<file path="src/rtl/count_stats_capture.sv">
// Batch latency statistics: collects count_global samples on each clk_stop strobe
// and offers last/min/max/sum per BATCH samples over a valid/ready handshake.
module count_stats_capture #(
  parameter int CNT_W = 5,
  parameter int BATCH = 8,
  parameter int SUM_W = 8
) (
  input  logic             clk,
  input  logic             GlobalReset_n,
  input  logic [CNT_W-1:0] count_global,
  input  logic             clk_stop,
  output logic             res_valid,
  input  logic             res_ready,
  output logic [CNT_W-1:0] res_last,
  output logic [CNT_W-1:0] res_min,
  output logic [CNT_W-1:0] res_max,
  output logic [SUM_W-1:0] res_sum,
  output logic             overrun,
  output logic             wrap_seen
);

  localparam int N_W = $clog2(BATCH + 1);
  localparam logic [N_W-1:0]   LAST_N   = N_W'(BATCH - 1);
  localparam logic [CNT_W-1:0] ALL_ONES = {CNT_W{1'b1}};

  typedef enum logic {ACCUM, REPORT} state_t;

  state_t           state;
  logic [N_W-1:0]   n;
  logic [CNT_W-1:0] acc_min;
  logic [CNT_W-1:0] acc_max;
  logic [CNT_W-1:0] acc_last;
  logic [SUM_W-1:0] acc_sum;

  logic [CNT_W-1:0] upd_min;
  logic [CNT_W-1:0] upd_max;
  logic [SUM_W-1:0] upd_sum;
  logic             accept;

  function automatic logic [CNT_W-1:0] umin(input logic [CNT_W-1:0] a,
                                            input logic [CNT_W-1:0] b);
    return (b < a) ? b : a;
  endfunction

  function automatic logic [CNT_W-1:0] umax(input logic [CNT_W-1:0] a,
                                            input logic [CNT_W-1:0] b);
    return (b > a) ? b : a;
  endfunction

  always_comb begin
    upd_min = umin(acc_min, count_global);
    upd_max = umax(acc_max, count_global);
    upd_sum = acc_sum + SUM_W'(count_global);
    accept  = res_valid & res_ready;
  end

  always_ff @(posedge clk or negedge GlobalReset_n) begin
    if (!GlobalReset_n) begin
      state     <= ACCUM;
      n         <= '0;
      acc_min   <= ALL_ONES;
      acc_max   <= '0;
      acc_last  <= '0;
      acc_sum   <= '0;
      res_valid <= 1'b0;
      res_last  <= '0;
      res_min   <= '0;
      res_max   <= '0;
      res_sum   <= '0;
      overrun   <= 1'b0;
      wrap_seen <= 1'b0;
    end else begin
      // Wrap detection applies to every strobe, including ones dropped below.
      if (clk_stop && count_global == ALL_ONES)
        wrap_seen <= 1'b1;
      case (state)
        ACCUM: begin
          if (clk_stop) begin
            acc_min  <= upd_min;
            acc_max  <= upd_max;
            acc_sum  <= upd_sum;
            acc_last <= count_global;
            n        <= n + N_W'(1);
            if (n == LAST_N) begin
              res_min   <= upd_min;
              res_max   <= upd_max;
              res_sum   <= upd_sum;
              res_last  <= count_global;
              res_valid <= 1'b1;
              state     <= REPORT;
            end
          end
        end
        REPORT: begin
          if (accept) begin
            res_valid <= 1'b0;
            state     <= ACCUM;
            // A strobe coinciding with accept seeds the next batch.
            if (clk_stop) begin
              acc_min  <= count_global;
              acc_max  <= count_global;
              acc_last <= count_global;
              acc_sum  <= SUM_W'(count_global);
              n        <= N_W'(1);
            end else begin
              acc_min  <= ALL_ONES;
              acc_max  <= '0;
              acc_last <= '0;
              acc_sum  <= '0;
              n        <= '0;
            end
          end else if (clk_stop) begin
            overrun <= 1'b1;
          end
        end
        default: state <= ACCUM;
      endcase
    end
  end

endmodule

</file>
<file path="config.mk">
export PLATFORM = asap7
export DESIGN_NAME = count_stats_capture
export DESIGN_NICKNAME = d
export VERILOG_FILES = /design/src/rtl/count_stats_capture.sv
export SDC_FILE = /design/constraint.sdc
export NUM_CORES = 1
export LEC_CHECK = 0
export BUFFER_PORTS_ARGS = -buffer_cell BUFx2_ASAP7_75t_R
export CAP_MARGIN = 30
export CORE_ASPECT_RATIO = 1.4
export CORE_MARGIN = 2
export CORE_UTILIZATION = 54
export CORNER = BC
export DETAILED_ROUTE_END_ITERATION = 10
export PLACE_DENSITY = 0.78
export SETUP_SLACK_MARGIN = 40.0
export SYNTH_ARGS = -nofsm -noshare
export SYNTH_HDL_FRONTEND = slang
export SYNTH_SLANG_ARGS = --single-unit
export TNS_END_PERCENT = 20
</file>
<file path="constraint.sdc">
# times in ps, capacitances in fF
create_clock -name clk -period 224 [get_ports clk]
set_clock_uncertainty 15 [all_clocks]
set_input_delay 33.6 -clock clk [delete_from_list [all_inputs] [get_ports clk]]
set_output_delay 33.6 -clock clk [all_outputs]
set_load 3 [all_outputs]
</file>
==> results of run 1 <==
-- cells in the final DEF, fill, tap and decap left out, drive strengths merged, types with 2 or more instances in the layout --
master,instances
AND2,14
NOR3,4
AO221,4
NOR2,11
OA211,13
NAND2,16
AO21,19
OR2,3
OA21,9
OR3,21
AOI21,6
DFFASRHQN,49
OR4,4
AOI22,3
OAI21,5
MAJ,2
AND3,18
AND4,6
TIEHI,49
AO222,2
INV,57
AOI221,6
AO211,2
OA22,2
BUF,98
AO22,10
XNOR2,6
-- sequential cells by signal (all words and copies together) (netlist names) --
| name | flops |
|---|---|
| res_sum | 8 |
| state | 1 |
| res_last | 5 |
| res_valid | 1 |
| wrap_seen | 1 |
| res_max | 5 |
| acc_max | 5 |
| overrun | 1 |
| n | 4 |
| acc_sum | 8 |
| acc_min | 5 |
| res_min | 5 |
-- layer usage --
layer	part of all wire [%]	global-route usage (%)
M4	9.0	1.73
M2	34	15.1
M5	1.7	1.40
M3	55	15.2
M7	0	0
M6	0	0
-- timing repair --
action,CTS,global route
hold endpoints to repair,21,1
gates cloned,1,1
hold buffers,7,1
setup buffers,11,7
endpoints found under the setup margin,43,41
pin swaps,39,34
resized for setup,27,16
-- report_power, final --
part / leakage (nW) / total (W) / switching, W / internal, W
combinational: 24.6 / 0.00123 / 0.000584 / 0.000642
clock: 0.413 / 0.000157 / 0.000116 / 0.0000408
sequential: 5.81 / 0.000672 / 0.000119 / 0.000554
-- area by class of cell --
type | count | share of cell area (%)
Clock buffer | 5 | 0.641
Clock inverter | 3 | 0.461
Inverter | 54 | 4.23
Multi-Input combinational cell | 191 | 39.2
Sequential cell | 49 | 32.6
Tap cell | 76 | 3.90
Tie cell | 49 | 3.77
Timing Repair Buffer | 93 | 15.1
-- cells by family after synthesis --
logic type / share of synthesized area, %
and+or+nand+nor: 20.5
AOI/OAI and AO/OA: 24.4
buffers and inverters: 8.45
xor gates and xnor gates: 2.59
adders and majority gates: 1.08
DFF: 42.9
other: 0.101
-- worst register-to-register path, delay by kind of cell (launching register included) --
family | cells | stage delay [ps]
flops | 1 | 47
fa+ha+maj | 2 | 35
simple gates | 2 | 42
buf+inv | 2 | 23
compound gates | 2 | 30
xor+xnor | 1 | 22
-- path summary, 6_finish.rpt --
kind | slack, ps | depth (start not counted) | start | endpoint
setup / recovery | -3 | 9 | acc_sum[0]$_DFFE_PN0P_ | res_sum[6]$_DFFE_PN0P_
setup reg to reg | -3 | 9 | acc_sum[0]$_DFFE_PN0P_ | res_sum[6]$_DFFE_PN0P_
max in group asynchronous | 141 | 5 | GlobalReset_n | acc_sum[7]$_DFFE_PN0P_
min in group asynchronous | 9 | 4 | GlobalReset_n | acc_min[1]$_DFFE_PN1P_
hold / removal | 6 | 3 | res_ready | res_valid$_DFFE_PN0P_
hold reg to reg | 25 | 1 | res_min[4]$_DFFE_PN0P_ | res_min[4]$_DFFE_PN0P_
-- metrics by stage --
step,instances,util (%),setup TNS (ps),hold slack (ps)
floorplan,358,-,0,-7.19
global placement,484,67.3,0,23.1
detailed placement,484,67.3,-2.18,23.4
CTS,511,71.8,-2.29,2.92
global route,520,73.9,-14.3,3.36
finish,520,73.9,-2.69,5.71
==> key figures, run 1 <==
Status
  – Result of the run: finished with violations
  – Failing checks: negative setup slack

STA
  – Achievable Freq: 4410 MHz
  – Slew Limit Headroom: 85.5%
  – Tcrit/Tclk final: 101%
  – Worst-Margin Slew: 46.3 ps
  – Unrepaired setup endpoints after global routing: yes
  – Hold Vio Cnt, Final: 0
  – Final Max Tran Viols: 0
  – Post-route setup slack: -2.69 ps
  – Min cycle time layout: 227 ps
  – Final setup violation count: 1

Clocking
  – Clock slew seen by the registers of the worst setup and hold paths: 35 ps
  – CTS max path bufs: 2
  – Insertion delay to the later sink of the worst-skew pair: 45 ps
  – TritonCTS buffer count: 5
  – Root buffer cell: BUFx2
  – Clock sink count: 49
  – TritonCTS clock tree: built
  – H-tree depth: 2

Placement
  – Final weighted congestion in routability-driven placement: 0.543
  – IO buf count: 34
  – Post-placement setup slack: -1.86 ps
  – Placed wire-length estimate after detailed placement: 706 um
  – Placed Instance Area: 51.8 um2

Power and ir drop
  – Worst ir drop on vdd: 9340 uV
  – Total power per unit cell area: 36100 nW/um2
  – Post-layout power: 0.00206 W
  – Leakage component of the power: 30.9 nW

Finish
  – Layout Area Growth over Synthesis: 31.3%
  – Post-layout instance area: 56.9 um2
  – Filler instances: 398
  – FF/Latch Area: 18.6 um2
  – Area of the multi-input gates: 22.3 um2
  – Total number of nets in the final design: 453
  – Count of inserted antenna diode cells: 0
  – Proportion of layout cells with a drive suffix above 1: 39.2%

Critical path
  – Endpoint type of the worst setup path: register
  – Largest delay share family, worst path: flip-flops
  – Cell occurring most often along the worst timing path: INVx1
  – Standard cell with the maximum stage delay on the critical path: DFFASRHQNx1
  – Startpoint class of the critical path: register
  – Data arrival at the endpoint of the critical path: 242 ps
  – Sequence of cells on the critical path: INVx1 -> AND2x2 -> FAx1 -> INVx1 -> MAJx2 -> AO221x1 -> AND3x2 -> XNOR2x2 -> AO21x1
  – Required arrival time at the worst endpoint: 240 ps
  – Worst path bufs/invs: 2
  – Delay of the slowest cell on the worst path: 47 ps
  – Highest fanout seen on the critical path: 3
  – Critical Setup Path Class: reg -> reg

GRT
  – Final global-route overflow total: 0
  – Number of global-route vias before repair: 3145
  – Maximum number of pins on one net before global-route repair: 20
  – Tot GR Track Use: 6.95%
  – Global-route wire length before repair: 1.56 mm

Synth
  – Synth Flop Type: DFFASRHQNx1
  – Per-instance average area after synthesis: 0.140 um2
  – Commonest cells post-synth: 54 x INVx1, 49 x DFFASRHQNx1, 21 x OR3x1
  – Sequential cell area fraction in the yosys report: 42.9%
  – Top cell type by total area after synthesis: DFFASRHQNx1
  – Synth Warn #: 1
  – Post-synthesis instance area: 43.3 um2
  – Ys async rst share: 100%
  – Post-synthesis cell count: 310
  – Share of the synthesized area in the top cell type: 42.9%
  – Number of flip-flops and latches in the synthesized netlist: 49
  – Unique masters post-synth: 37
  – Most frequent cell after synthesis: INVx1
  – Leading post-synthesis cells by cell area: DFFASRHQNx1 43%, INVx1 5.5%, OR3x1 4.2%, AND3x1 3.6%, AO21x1 3.6%

Detailed routing
  – Number of DRC violations after detailed routing: 0
  – M3 WL post-DR: 533 um
  – Detailed-route vias per instance: 6.70
  – M2 wire length: 335 um
  – Detailed-router iteration count before antenna repair: 4
  – Via count: 3483
  – Overall routed net length: 974 um
  – M4 wire length: 88 um
  – Antenna Violating Nets Remaining: 0
  – Mean routed wirelength per cell: 1.87 um
  – Initial DRC Count: 108

Floorplanning
  – Standard-cell rows: 38
  – Die ar.: 169 um2
  – Top-level port count: 35
  – Die X-Extent: 11.6 um
  – Placeable core area: 77.0 um2
  – Initial Utilization: 56.3%
  – Die Span Y: 14.6 um

Run
  – Max Cap Viol: 0

Min path
  – Worst min-delay path class: in -> reg
Power figures use the tool's default switching activity.
==> run 2: changes to the inputs <==
CORE_UTILIZATION = 25   (was 54)
PLACE_DENSITY = 0.42   (was 0.78)
clock period = 210 ps   (was 224 ps; I/O delays follow)
==> key figures, run 2 (synthesis results as in run 1) <==
Critical path
  – Highest fanout seen on the critical path: 3 (unchanged)
  – Sequence of cells on the critical path: INVx1 -> AND2x2 -> FAx1 -> INVx1 -> MAJx2 -> AO221x1 -> AND3x2 -> XNOR2x2 -> AO21x1 (unchanged)
  – Critical Setup Path Class: reg -> reg (unchanged)
  – Worst path bufs/invs: 2 (unchanged)
  – Endpoint type of the worst setup path: register (unchanged)
  – Delay of the slowest cell on the worst path: 45 ps (was 47 ps)
  – Startpoint class of the critical path: register (unchanged)
  – Standard cell with the maximum stage delay on the critical path: DFFASRHQNx1 (unchanged)
  – Cell occurring most often along the worst timing path: INVx1 (unchanged)
  – Required arrival time at the worst endpoint: 227 ps (was 240 ps)
  – Data arrival at the endpoint of the critical path: 242 ps (about the same)
  – Largest delay share family, worst path: flip-flops (unchanged)

Finish
  – Count of inserted antenna diode cells: 0 (unchanged)
  – Filler instances: 863 (was 398)
  – Top library cells by usage in the layout, fill and taps aside: 53 x BUFx3, 52 x INVx1, 49 x DFFASRHQNx1, 49 x TIEHIx1, 37 x BUFx2 (was 52 x INVx1, 49 x DFFASRHQNx1, 49 x TIEHIx1)
  – Total number of nets in the final design: 456 (was 453)
  – Proportion of layout cells with a drive suffix above 1: 38.0% (was 39.2%)
  – Most common cell after layout, fill and taps aside: BUFx3 (was INVx1)
  – Biggest registers after layout: acc_sum (8), res_sum (8) (unchanged)
  – Final standard cell utilization of the core: 33.6% (was 73.9%)
  – Layout Area Growth over Synthesis: 32.2% (was 31.3%)

STA
  – Tcrit/Tclk final: 107% (was 101%)
  – Final Max Tran Viols: 0 (unchanged)
  – Min Hold Slack: 2.69 ps (was 5.71 ps)
  – Final setup violation count: 14 (was 1)
  – Worst-Margin Slew: 64.2 ps (was 46.3 ps)
  – Unrepaired setup endpoints after global routing: yes (unchanged)
  – Post-route setup slack: -15.3 ps (was -2.69 ps)
  – Slew Limit Headroom: 80.0% (was 85.5%)
  – Final total negative setup slack: -92.7 ps (was -2.69 ps)
  – Achievable Freq: 4440 MHz (was 4410 MHz)
  – Hold Vio Cnt, Final: 0 (unchanged)
  – Min cycle time layout: 225 ps (was 227 ps)

Detailed routing
  – Initial DRC Count: 37 (was 108)
  – Detailed-router iteration count before antenna repair: 2 (was 4)
  – Mean routed wirelength per cell: 1.97 um (was 1.87 um)
  – M4 wire length: 60 um (was 88 um)
  – M3 WL post-DR: 592 um (was 533 um)
  – Antenna Violating Nets Remaining: 0 (unchanged)
  – Detailed-route vias per instance: 6.07 (was 6.70)
  – Via count: 3404 (was 3483)
  – Number of DRC violations after detailed routing: 0 (unchanged)
  – M2 wire length: 430 um (was 335 um)
  – Overall routed net length: 1.11 mm (was 974 um)

GRT
  – Global-route wire length before repair: 1.76 mm (was 1.56 mm)
  – Number of global-route vias before repair: 3190 (was 3145)
  – Tot GR Track Use: 4.60% (was 6.95%)
  – Final global-route overflow total: 0 (unchanged)
  – Maximum number of pins on one net before global-route repair: 29 (was 20)

Power and ir drop
  – Design internal power: 0.00135 W (was 0.00124 W)
  – Switching component of the power: 0.000845 W (was 0.000819 W)
  – Post-layout power: 0.00219 W (was 0.00206 W)
  – Switching Fraction: 38.5% (was 39.9%)
  – Sequential power share: 32.1% (was 32.7%)
  – Clock power frac: 9.3% (was 7.6%)
  – Leakage component of the power: 29.1 nW (was 30.9 nW)
  – Worst ir drop on vdd: 9160 uV (was 9340 uV)
  – Total power per unit cell area: 38300 nW/um2 (was 36100 nW/um2)
  – Combinational power share: 58.6% (was 59.7%)

Clocking
  – TritonCTS clock tree: built (unchanged)
  – H-tree depth: 2 (unchanged)
  – Clock slew seen by the registers of the worst setup and hold paths: 21 ps (was 35 ps)
  – TritonCTS buffer count: 5 (unchanged)
  – Root buffer cell: BUFx4 (was BUFx2)
  – CTS max path bufs: 2 (unchanged)
  – Insertion delay to the later sink of the worst-skew pair: 44 ps (was 45 ps)
  – Clock sink count: 49 (unchanged)

Floorplanning
  – Initial Utilization: 25.4% (was 56.3%)
  – Top-level port count: 35 (unchanged)
  – Placeable core area: 170 um2 (was 77.0 um2)
  – Die Span Y: 19.6 um (was 14.6 um)
  – Die ar.: 296 um2 (was 169 um2)
  – Die X-Extent: 15.1 um (was 11.6 um)
  – Standard-cell rows: 57 (was 38)

Placement
  – IO buf count: 34 (unchanged)
  – Post-placement setup slack: -15.6 ps (was -1.86 ps)
  – Final weighted congestion in routability-driven placement: 0.546 (was 0.543)
  – Placed wire-length estimate after detailed placement: 837 um (was 706 um)

Status
  – Result of the run: finished with violations (unchanged)
  – Failing checks: negative setup slack (unchanged)

Run
  – Max Cap Viol: 0 (unchanged)

Min path
  – Worst min-delay path class: in -> reg (unchanged)
run 2: changes by cell type in the layout (fill, tap and decap cells not counted), sizes merged:
cell | before | now
BUF | 98 | 104
INV | 57 | 55
NOR2 | 11 | 10
run 2: cell type report:
| type | count | area [um2] | area share [%] |
|---|---|---|---|
| inverter | 54 | 2.41 | 4.20 |
| multi-input combinational | 190 | 21.5 | 37.6 |
| sequential | 49 | 18.6 | 32.4 |
| clock buffer | 7 | 0.758 | 1.32 |
| tap | 114 | 3.32 | 5.80 |
| timing repair buffer | 97 | 8.49 | 14.8 |
| clock inverter | 1 | 0.0729 | 0.127 |
| tie | 49 | 2.14 | 3.74 |
run 2: power by group through the flow:
stage,Sequential [W],Clock [W],Combinational [W]
global route,0.000716,0.000219,0.00135
global placement,0.000717,0,0.00124
finish,0.000705,0.000204,0.00129
CTS,0.000706,0.000211,0.00129
detailed placement,0.000716,0,0.00125
floorplan,0.000728,0,0.000859
run 2: through the flow:
stage,instance area [um2],instances
finish,57.3,561
global route,57.3,561
CTS,57.0,560
detailed placement,55.1,545
global placement,55.1,545
floorplan,45.5,358
run 2: routing by layer:
layer	vias up	track usage, %	share of wire [%]
M3	126	9.92	53
M1	1289	-	-
M7	-	0	0
M5	0	1.17	2.1
M2	1965	10.1	39
M4	24	0.953	5.4
M6	0	0	0
run 2: path summary, 6_finish.rpt:
| check | from | endpoint | slack (ps) | cells after the start |
|---|---|---|---|---|
| max | acc_sum[0]$_DFFE_PN0P_ | res_sum[6]$_DFFE_PN0P_ | -15 | 9 |
| min | clk_stop | acc_min[4]$_DFFE_PN1P_ | 3 | 3 |
| max reg2reg | acc_sum[0]$_DFFE_PN0P_ | res_sum[6]$_DFFE_PN0P_ | -15 | 9 |
| min reg2reg | res_min[4]$_DFFE_PN0P_ | res_min[4]$_DFFE_PN0P_ | 24 | 1 |
| max in group asynchronous | GlobalReset_n | res_min[0]$_DFFE_PN0P_ | 120 | 5 |
| min in group asynchronous | GlobalReset_n | acc_min[4]$_DFFE_PN1P_ | 8 | 4 |
run 2: worst register-to-register path: cells and delay by family, from the launching register on:
family,cells,stage delay (ps)
buf+inv,2,23
flops,1,45
compound gates,2,31
fa+ha+maj,2,35
simple gates,2,42
xor+xnor,1,22
run 2: what timing repair did:
| action | CTS | global route |
|---|---|---|
| setup buffers | 2 | 1 |
| endpoints found under the hold margin | 20 | 0 |
| gates resized for setup | 12 | 4 |
| endpoints found under the setup margin | 43 | 45 |
| pin swaps | 20 | 18 |
| hold buffers | 5 | 0 |
==> run 3: changes to the inputs <==
ABC_AREA = 1   (was unset)
PLACE_DENSITY = 0.41   (was 0.42)
==> key figures, run 3 <==
Status
  – Result of the run: finished, final reports clean (was finished with violations)

Floorplanning
  – Top-level port count: 35 (unchanged)
  – Die Span Y: 20.3 um (was 19.6 um)
  – Initial Utilization: 25.7% (was 25.4%)
  – Die ar.: 317 um2 (was 296 um2)
  – Standard-cell rows: 59 (was 57)
  – Placeable core area: 184 um2 (was 170 um2)
  – Die X-Extent: 15.6 um (was 15.1 um)

Clocking
  – CTS max path bufs: 2 (unchanged)
  – TritonCTS buffer count: 5 (unchanged)
  – Root buffer cell: BUFx4 (unchanged)
  – TritonCTS clock tree: built (unchanged)
  – Clock sink count: 49 (unchanged)
  – Insertion delay to the later sink of the worst-skew pair: 45 ps (was 44 ps)
  – Clock slew seen by the registers of the worst setup and hold paths: 24 ps (was 21 ps)
  – H-tree depth: 2 (unchanged)

Power and ir drop
  – Worst ir drop on vdd: 5430 uV (was 9160 uV)
  – Total power per unit cell area: 43200 nW/um2 (was 38300 nW/um2)
  – Leakage component of the power: 33.5 nW (was 29.1 nW)

Placement
  – Placed wire-length estimate after detailed placement: 864 um (was 837 um)
  – Final weighted congestion in routability-driven placement: 0.549 (was 0.546)
  – Post-placement setup slack: 6.11 ps (was -15.6 ps)
  – IO buf count: 34 (unchanged)
  – Placed Instances: 550 (was 545)

Finish
  – Post-layout instance count excluding filler cells: 605 (was 561)
  – Layout Area Growth over Synthesis: 33.1% (was 32.2%)
  – Proportion of layout cells with a drive suffix above 1: 34.7% (was 38.0%)
  – Final standard cell utilization of the core: 34.2% (was 33.6%)
  – Count of inserted antenna diode cells: 0 (unchanged)
  – Biggest registers after layout: acc_sum (8), res_sum (8) (unchanged)
  – Total number of nets in the final design: 496 (was 456)
  – Top library cells by usage in the layout, fill and taps aside: 49 x DFFASRHQNx1, 49 x TIEHIx1, 47 x INVx1 (was 53 x BUFx3, 52 x INVx1, 49 x DFFASRHQNx1, 49 x TIEHIx1, 37 x BUFx2)

Critical path
  – Standard cell with the maximum stage delay on the critical path: DFFASRHQNx1 (unchanged)
  – Delay of the slowest cell on the worst path: 53 ps (was 45 ps)
  – Endpoint type of the worst setup path: register (unchanged)
  – Critical Setup Path Class: reg -> reg (unchanged)
  – Required arrival time at the worst endpoint: 230 ps (was 227 ps)
  – Data arrival at the endpoint of the critical path: 208 ps (was 242 ps)
  – Highest fanout seen on the critical path: 2 (was 3)
  – Startpoint class of the critical path: register (unchanged)
  – Sequence of cells on the critical path: NOR2x2 -> FAx1 -> INVx1 -> NAND2x1 -> AOI21x1 -> NAND2x1 -> AOI21x1 -> OAI21x1 (was INVx1 -> AND2x2 -> FAx1 -> INVx1 -> MAJx2 -> AO221x1 -> AND3x2 -> XNOR2x2 -> AO21x1)

STA
  – Slew Limit Headroom: 70.4% (was 80.0%)
  – Post-route setup slack: 21.7 ps (was -15.3 ps)
  – Unrepaired setup endpoints after global routing: yes (unchanged)
  – Achievable Freq: 5310 MHz (was 4440 MHz)
  – Final Max Tran Viols: 0 (unchanged)
  – Hold Vio Cnt, Final: 0 (unchanged)
  – Min cycle time layout: 188 ps (was 225 ps)
  – Worst-Margin Slew: 94.6 ps (was 64.2 ps)
  – Tcrit/Tclk final: 89.7% (was 107%)
  – Min Hold Slack: 2.61 ps (was 2.69 ps)
  – Final total negative setup slack: 0 ps (was -92.7 ps)
  – Final setup violation count: 0 (was 14)

Synth
  – Synth Flop Type: DFFASRHQNx1 (unchanged)
  – Commonest cells post-synth: 54 x INVx1, 49 x DFFASRHQNx1, 43 x NOR2x1 (was 54 x INVx1, 49 x DFFASRHQNx1, 21 x OR3x1)
  – Unique masters post-synth: 37 (unchanged)
  – Share of the synthesized area in the top cell type: 39.2% (was 42.9%)
  – Number of flip-flops and latches in the synthesized netlist: 49 (unchanged)
  – Post-synthesis instance area: 47.3 um2 (was 43.3 um2)
  – Synth Warn #: 1 (unchanged)
  – Most frequent cell after synthesis: INVx1 (unchanged)
  – Per-instance average area after synthesis: 0.137 um2 (was 0.140 um2)
  – Ys async rst share: 100% (unchanged)
  – Post-synthesis cell count: 345 (was 310)
  – Top cell type by total area after synthesis: DFFASRHQNx1 (unchanged)
  – Leading post-synthesis cells by cell area: DFFASRHQNx1 39%, NOR2x1 7.9%, OAI21x1 7.9%, AOI21x1 7.4%, NAND2x1 6.5% (was DFFASRHQNx1 43%, INVx1 5.5%, OR3x1 4.2%, AND3x1 3.6%, AO21x1 3.6%)
  – Sequential cell area fraction in the yosys report: 39.2% (was 42.9%)

Detailed routing
  – Overall routed net length: 1.19 mm (was 1.11 mm)
  – Detailed-router iteration count before antenna repair: 4 (was 2)
  – Initial DRC Count: 44 (was 37)
  – Number of DRC violations after detailed routing: 0 (unchanged)
  – Antenna Violating Nets Remaining: 0 (unchanged)
  – Via count: 3422 (was 3404)
  – Mean routed wirelength per cell: 1.97 um (about the same)
  – Detailed-route vias per instance: 5.66 (was 6.07)

GRT
  – Tot GR Track Use: 4.63% (was 4.60%)
  – Global-route wire length before repair: 1.82 mm (was 1.76 mm)
  – Number of global-route vias before repair: 3259 (was 3190)
  – Maximum number of pins on one net before global-route repair: 23 (was 29)
  – Final global-route overflow total: 0 (unchanged)

Run
  – Max Cap Viol: 0 (unchanged)

Min path
  – Worst min-delay path class: in -> async (was in -> reg)
[run 3: cell count changes after synthesis, moves of 13 or more]
| cell | delta |
|---|---|
| AOI21x1 | +24 |
| NAND2x1 | +20 |
| NOR2x1 | +33 |
| OA211x2 | -13 |
| OAI21x1 | +27 |
| OR3x1 | -21 |
[run 3: final timing paths]
| path | from | end | slack [ps] | cells past startpoint |
|---|---|---|---|---|
| worst min-delay path | GlobalReset_n | res_min[3]$_DFFE_PN0P_ | 3 | 3 |
| worst max-delay path | acc_sum[0]$_DFFE_PN0P_ | acc_sum[4]$_DFFE_PN0P_ | 22 | 8 |
| max in group asynchronous | GlobalReset_n | n[3]$_DFFE_PN0P_ | 122 | 4 |
| worst max register to register | acc_sum[0]$_DFFE_PN0P_ | acc_sum[4]$_DFFE_PN0P_ | 22 | 8 |
| worst min register to register | wrap_seen$_DFFE_PN0P_ | wrap_seen$_DFFE_PN0P_ | 23 | 1 |
| min in group clk | count_global[3] | res_last[3]$_DFFE_PN0P_ | 6 | 2 |
[run 3: kinds of logic after synthesis]
family	share of synthesized area, %
simple gates	22.9
compound gates	23.1
buf+inv	10.5
flops	39.2
xor+xnor	3.73
fa+ha+maj	0.431
other cells	0.0924
[run 3: critical path, delay by kind of cell (launching register included)]
| family | cells | cell delay (ps) |
|---|---|---|
| compound gates | 3 | 30 |
| fa+ha+maj | 1 | 22 |
| simple gates | 3 | 42 |
| buf+inv | 1 | 15 |
| flops | 1 | 53 |
[run 3: timing repair]
item | 4_1_cts | 5_1_grt
gates resized for setup | 34 | 11
cloned | 3 | 0
setup endpoints to repair | 49 | 65
hold endpoints to repair | 23 | 0
pin swaps | 12 | 22
setup buffers | 28 | 11
hold buffers | 5 | 0
[run 3: area by class of cell]
class / instances / area (um2)
multi-input cells: 218 / 25.0
tie cells: 49 / 2.14
flip-flops and latches: 49 / 18.6
inverters: 63 / 3.25
repair buffers: 100 / 9.46
fillers: 944 / 121
clock inverters: 1 / 0.0875
well taps: 118 / 3.44
clock buffers: 7 / 0.977
[run 3: where the power goes]
part	internal [W]	switching, W	leakage (nW)
Combinational	0.000786	0.000951	26.8
Sequential	0.000605	0.000128	5.77
Clock	0.000125	0.000125	0.902
[run 3: stage by stage]
step           total power (W)  area, um2
2_1_floorplan          0.00194       49.6
3_3_place_gp           0.00219       55.4
3_5_place_dp           0.00220       55.4
4_1_cts                0.00266       61.6
5_1_grt                0.00284       63.0
6_report               0.00272       63.0
[run 3: metal layers]
metal  part of all wire, %  global-route usage (%)  up-vias  wire (um)
M7                       0                       0        -          0
M2                      36                    8.66     1987        425
M5                     4.2                    1.65        0         50
M3                      58                    11.2       82        691
M6                       0                       0        0          0
M4                     1.9                   0.633       32         23
M1                       -                       -     1321          -
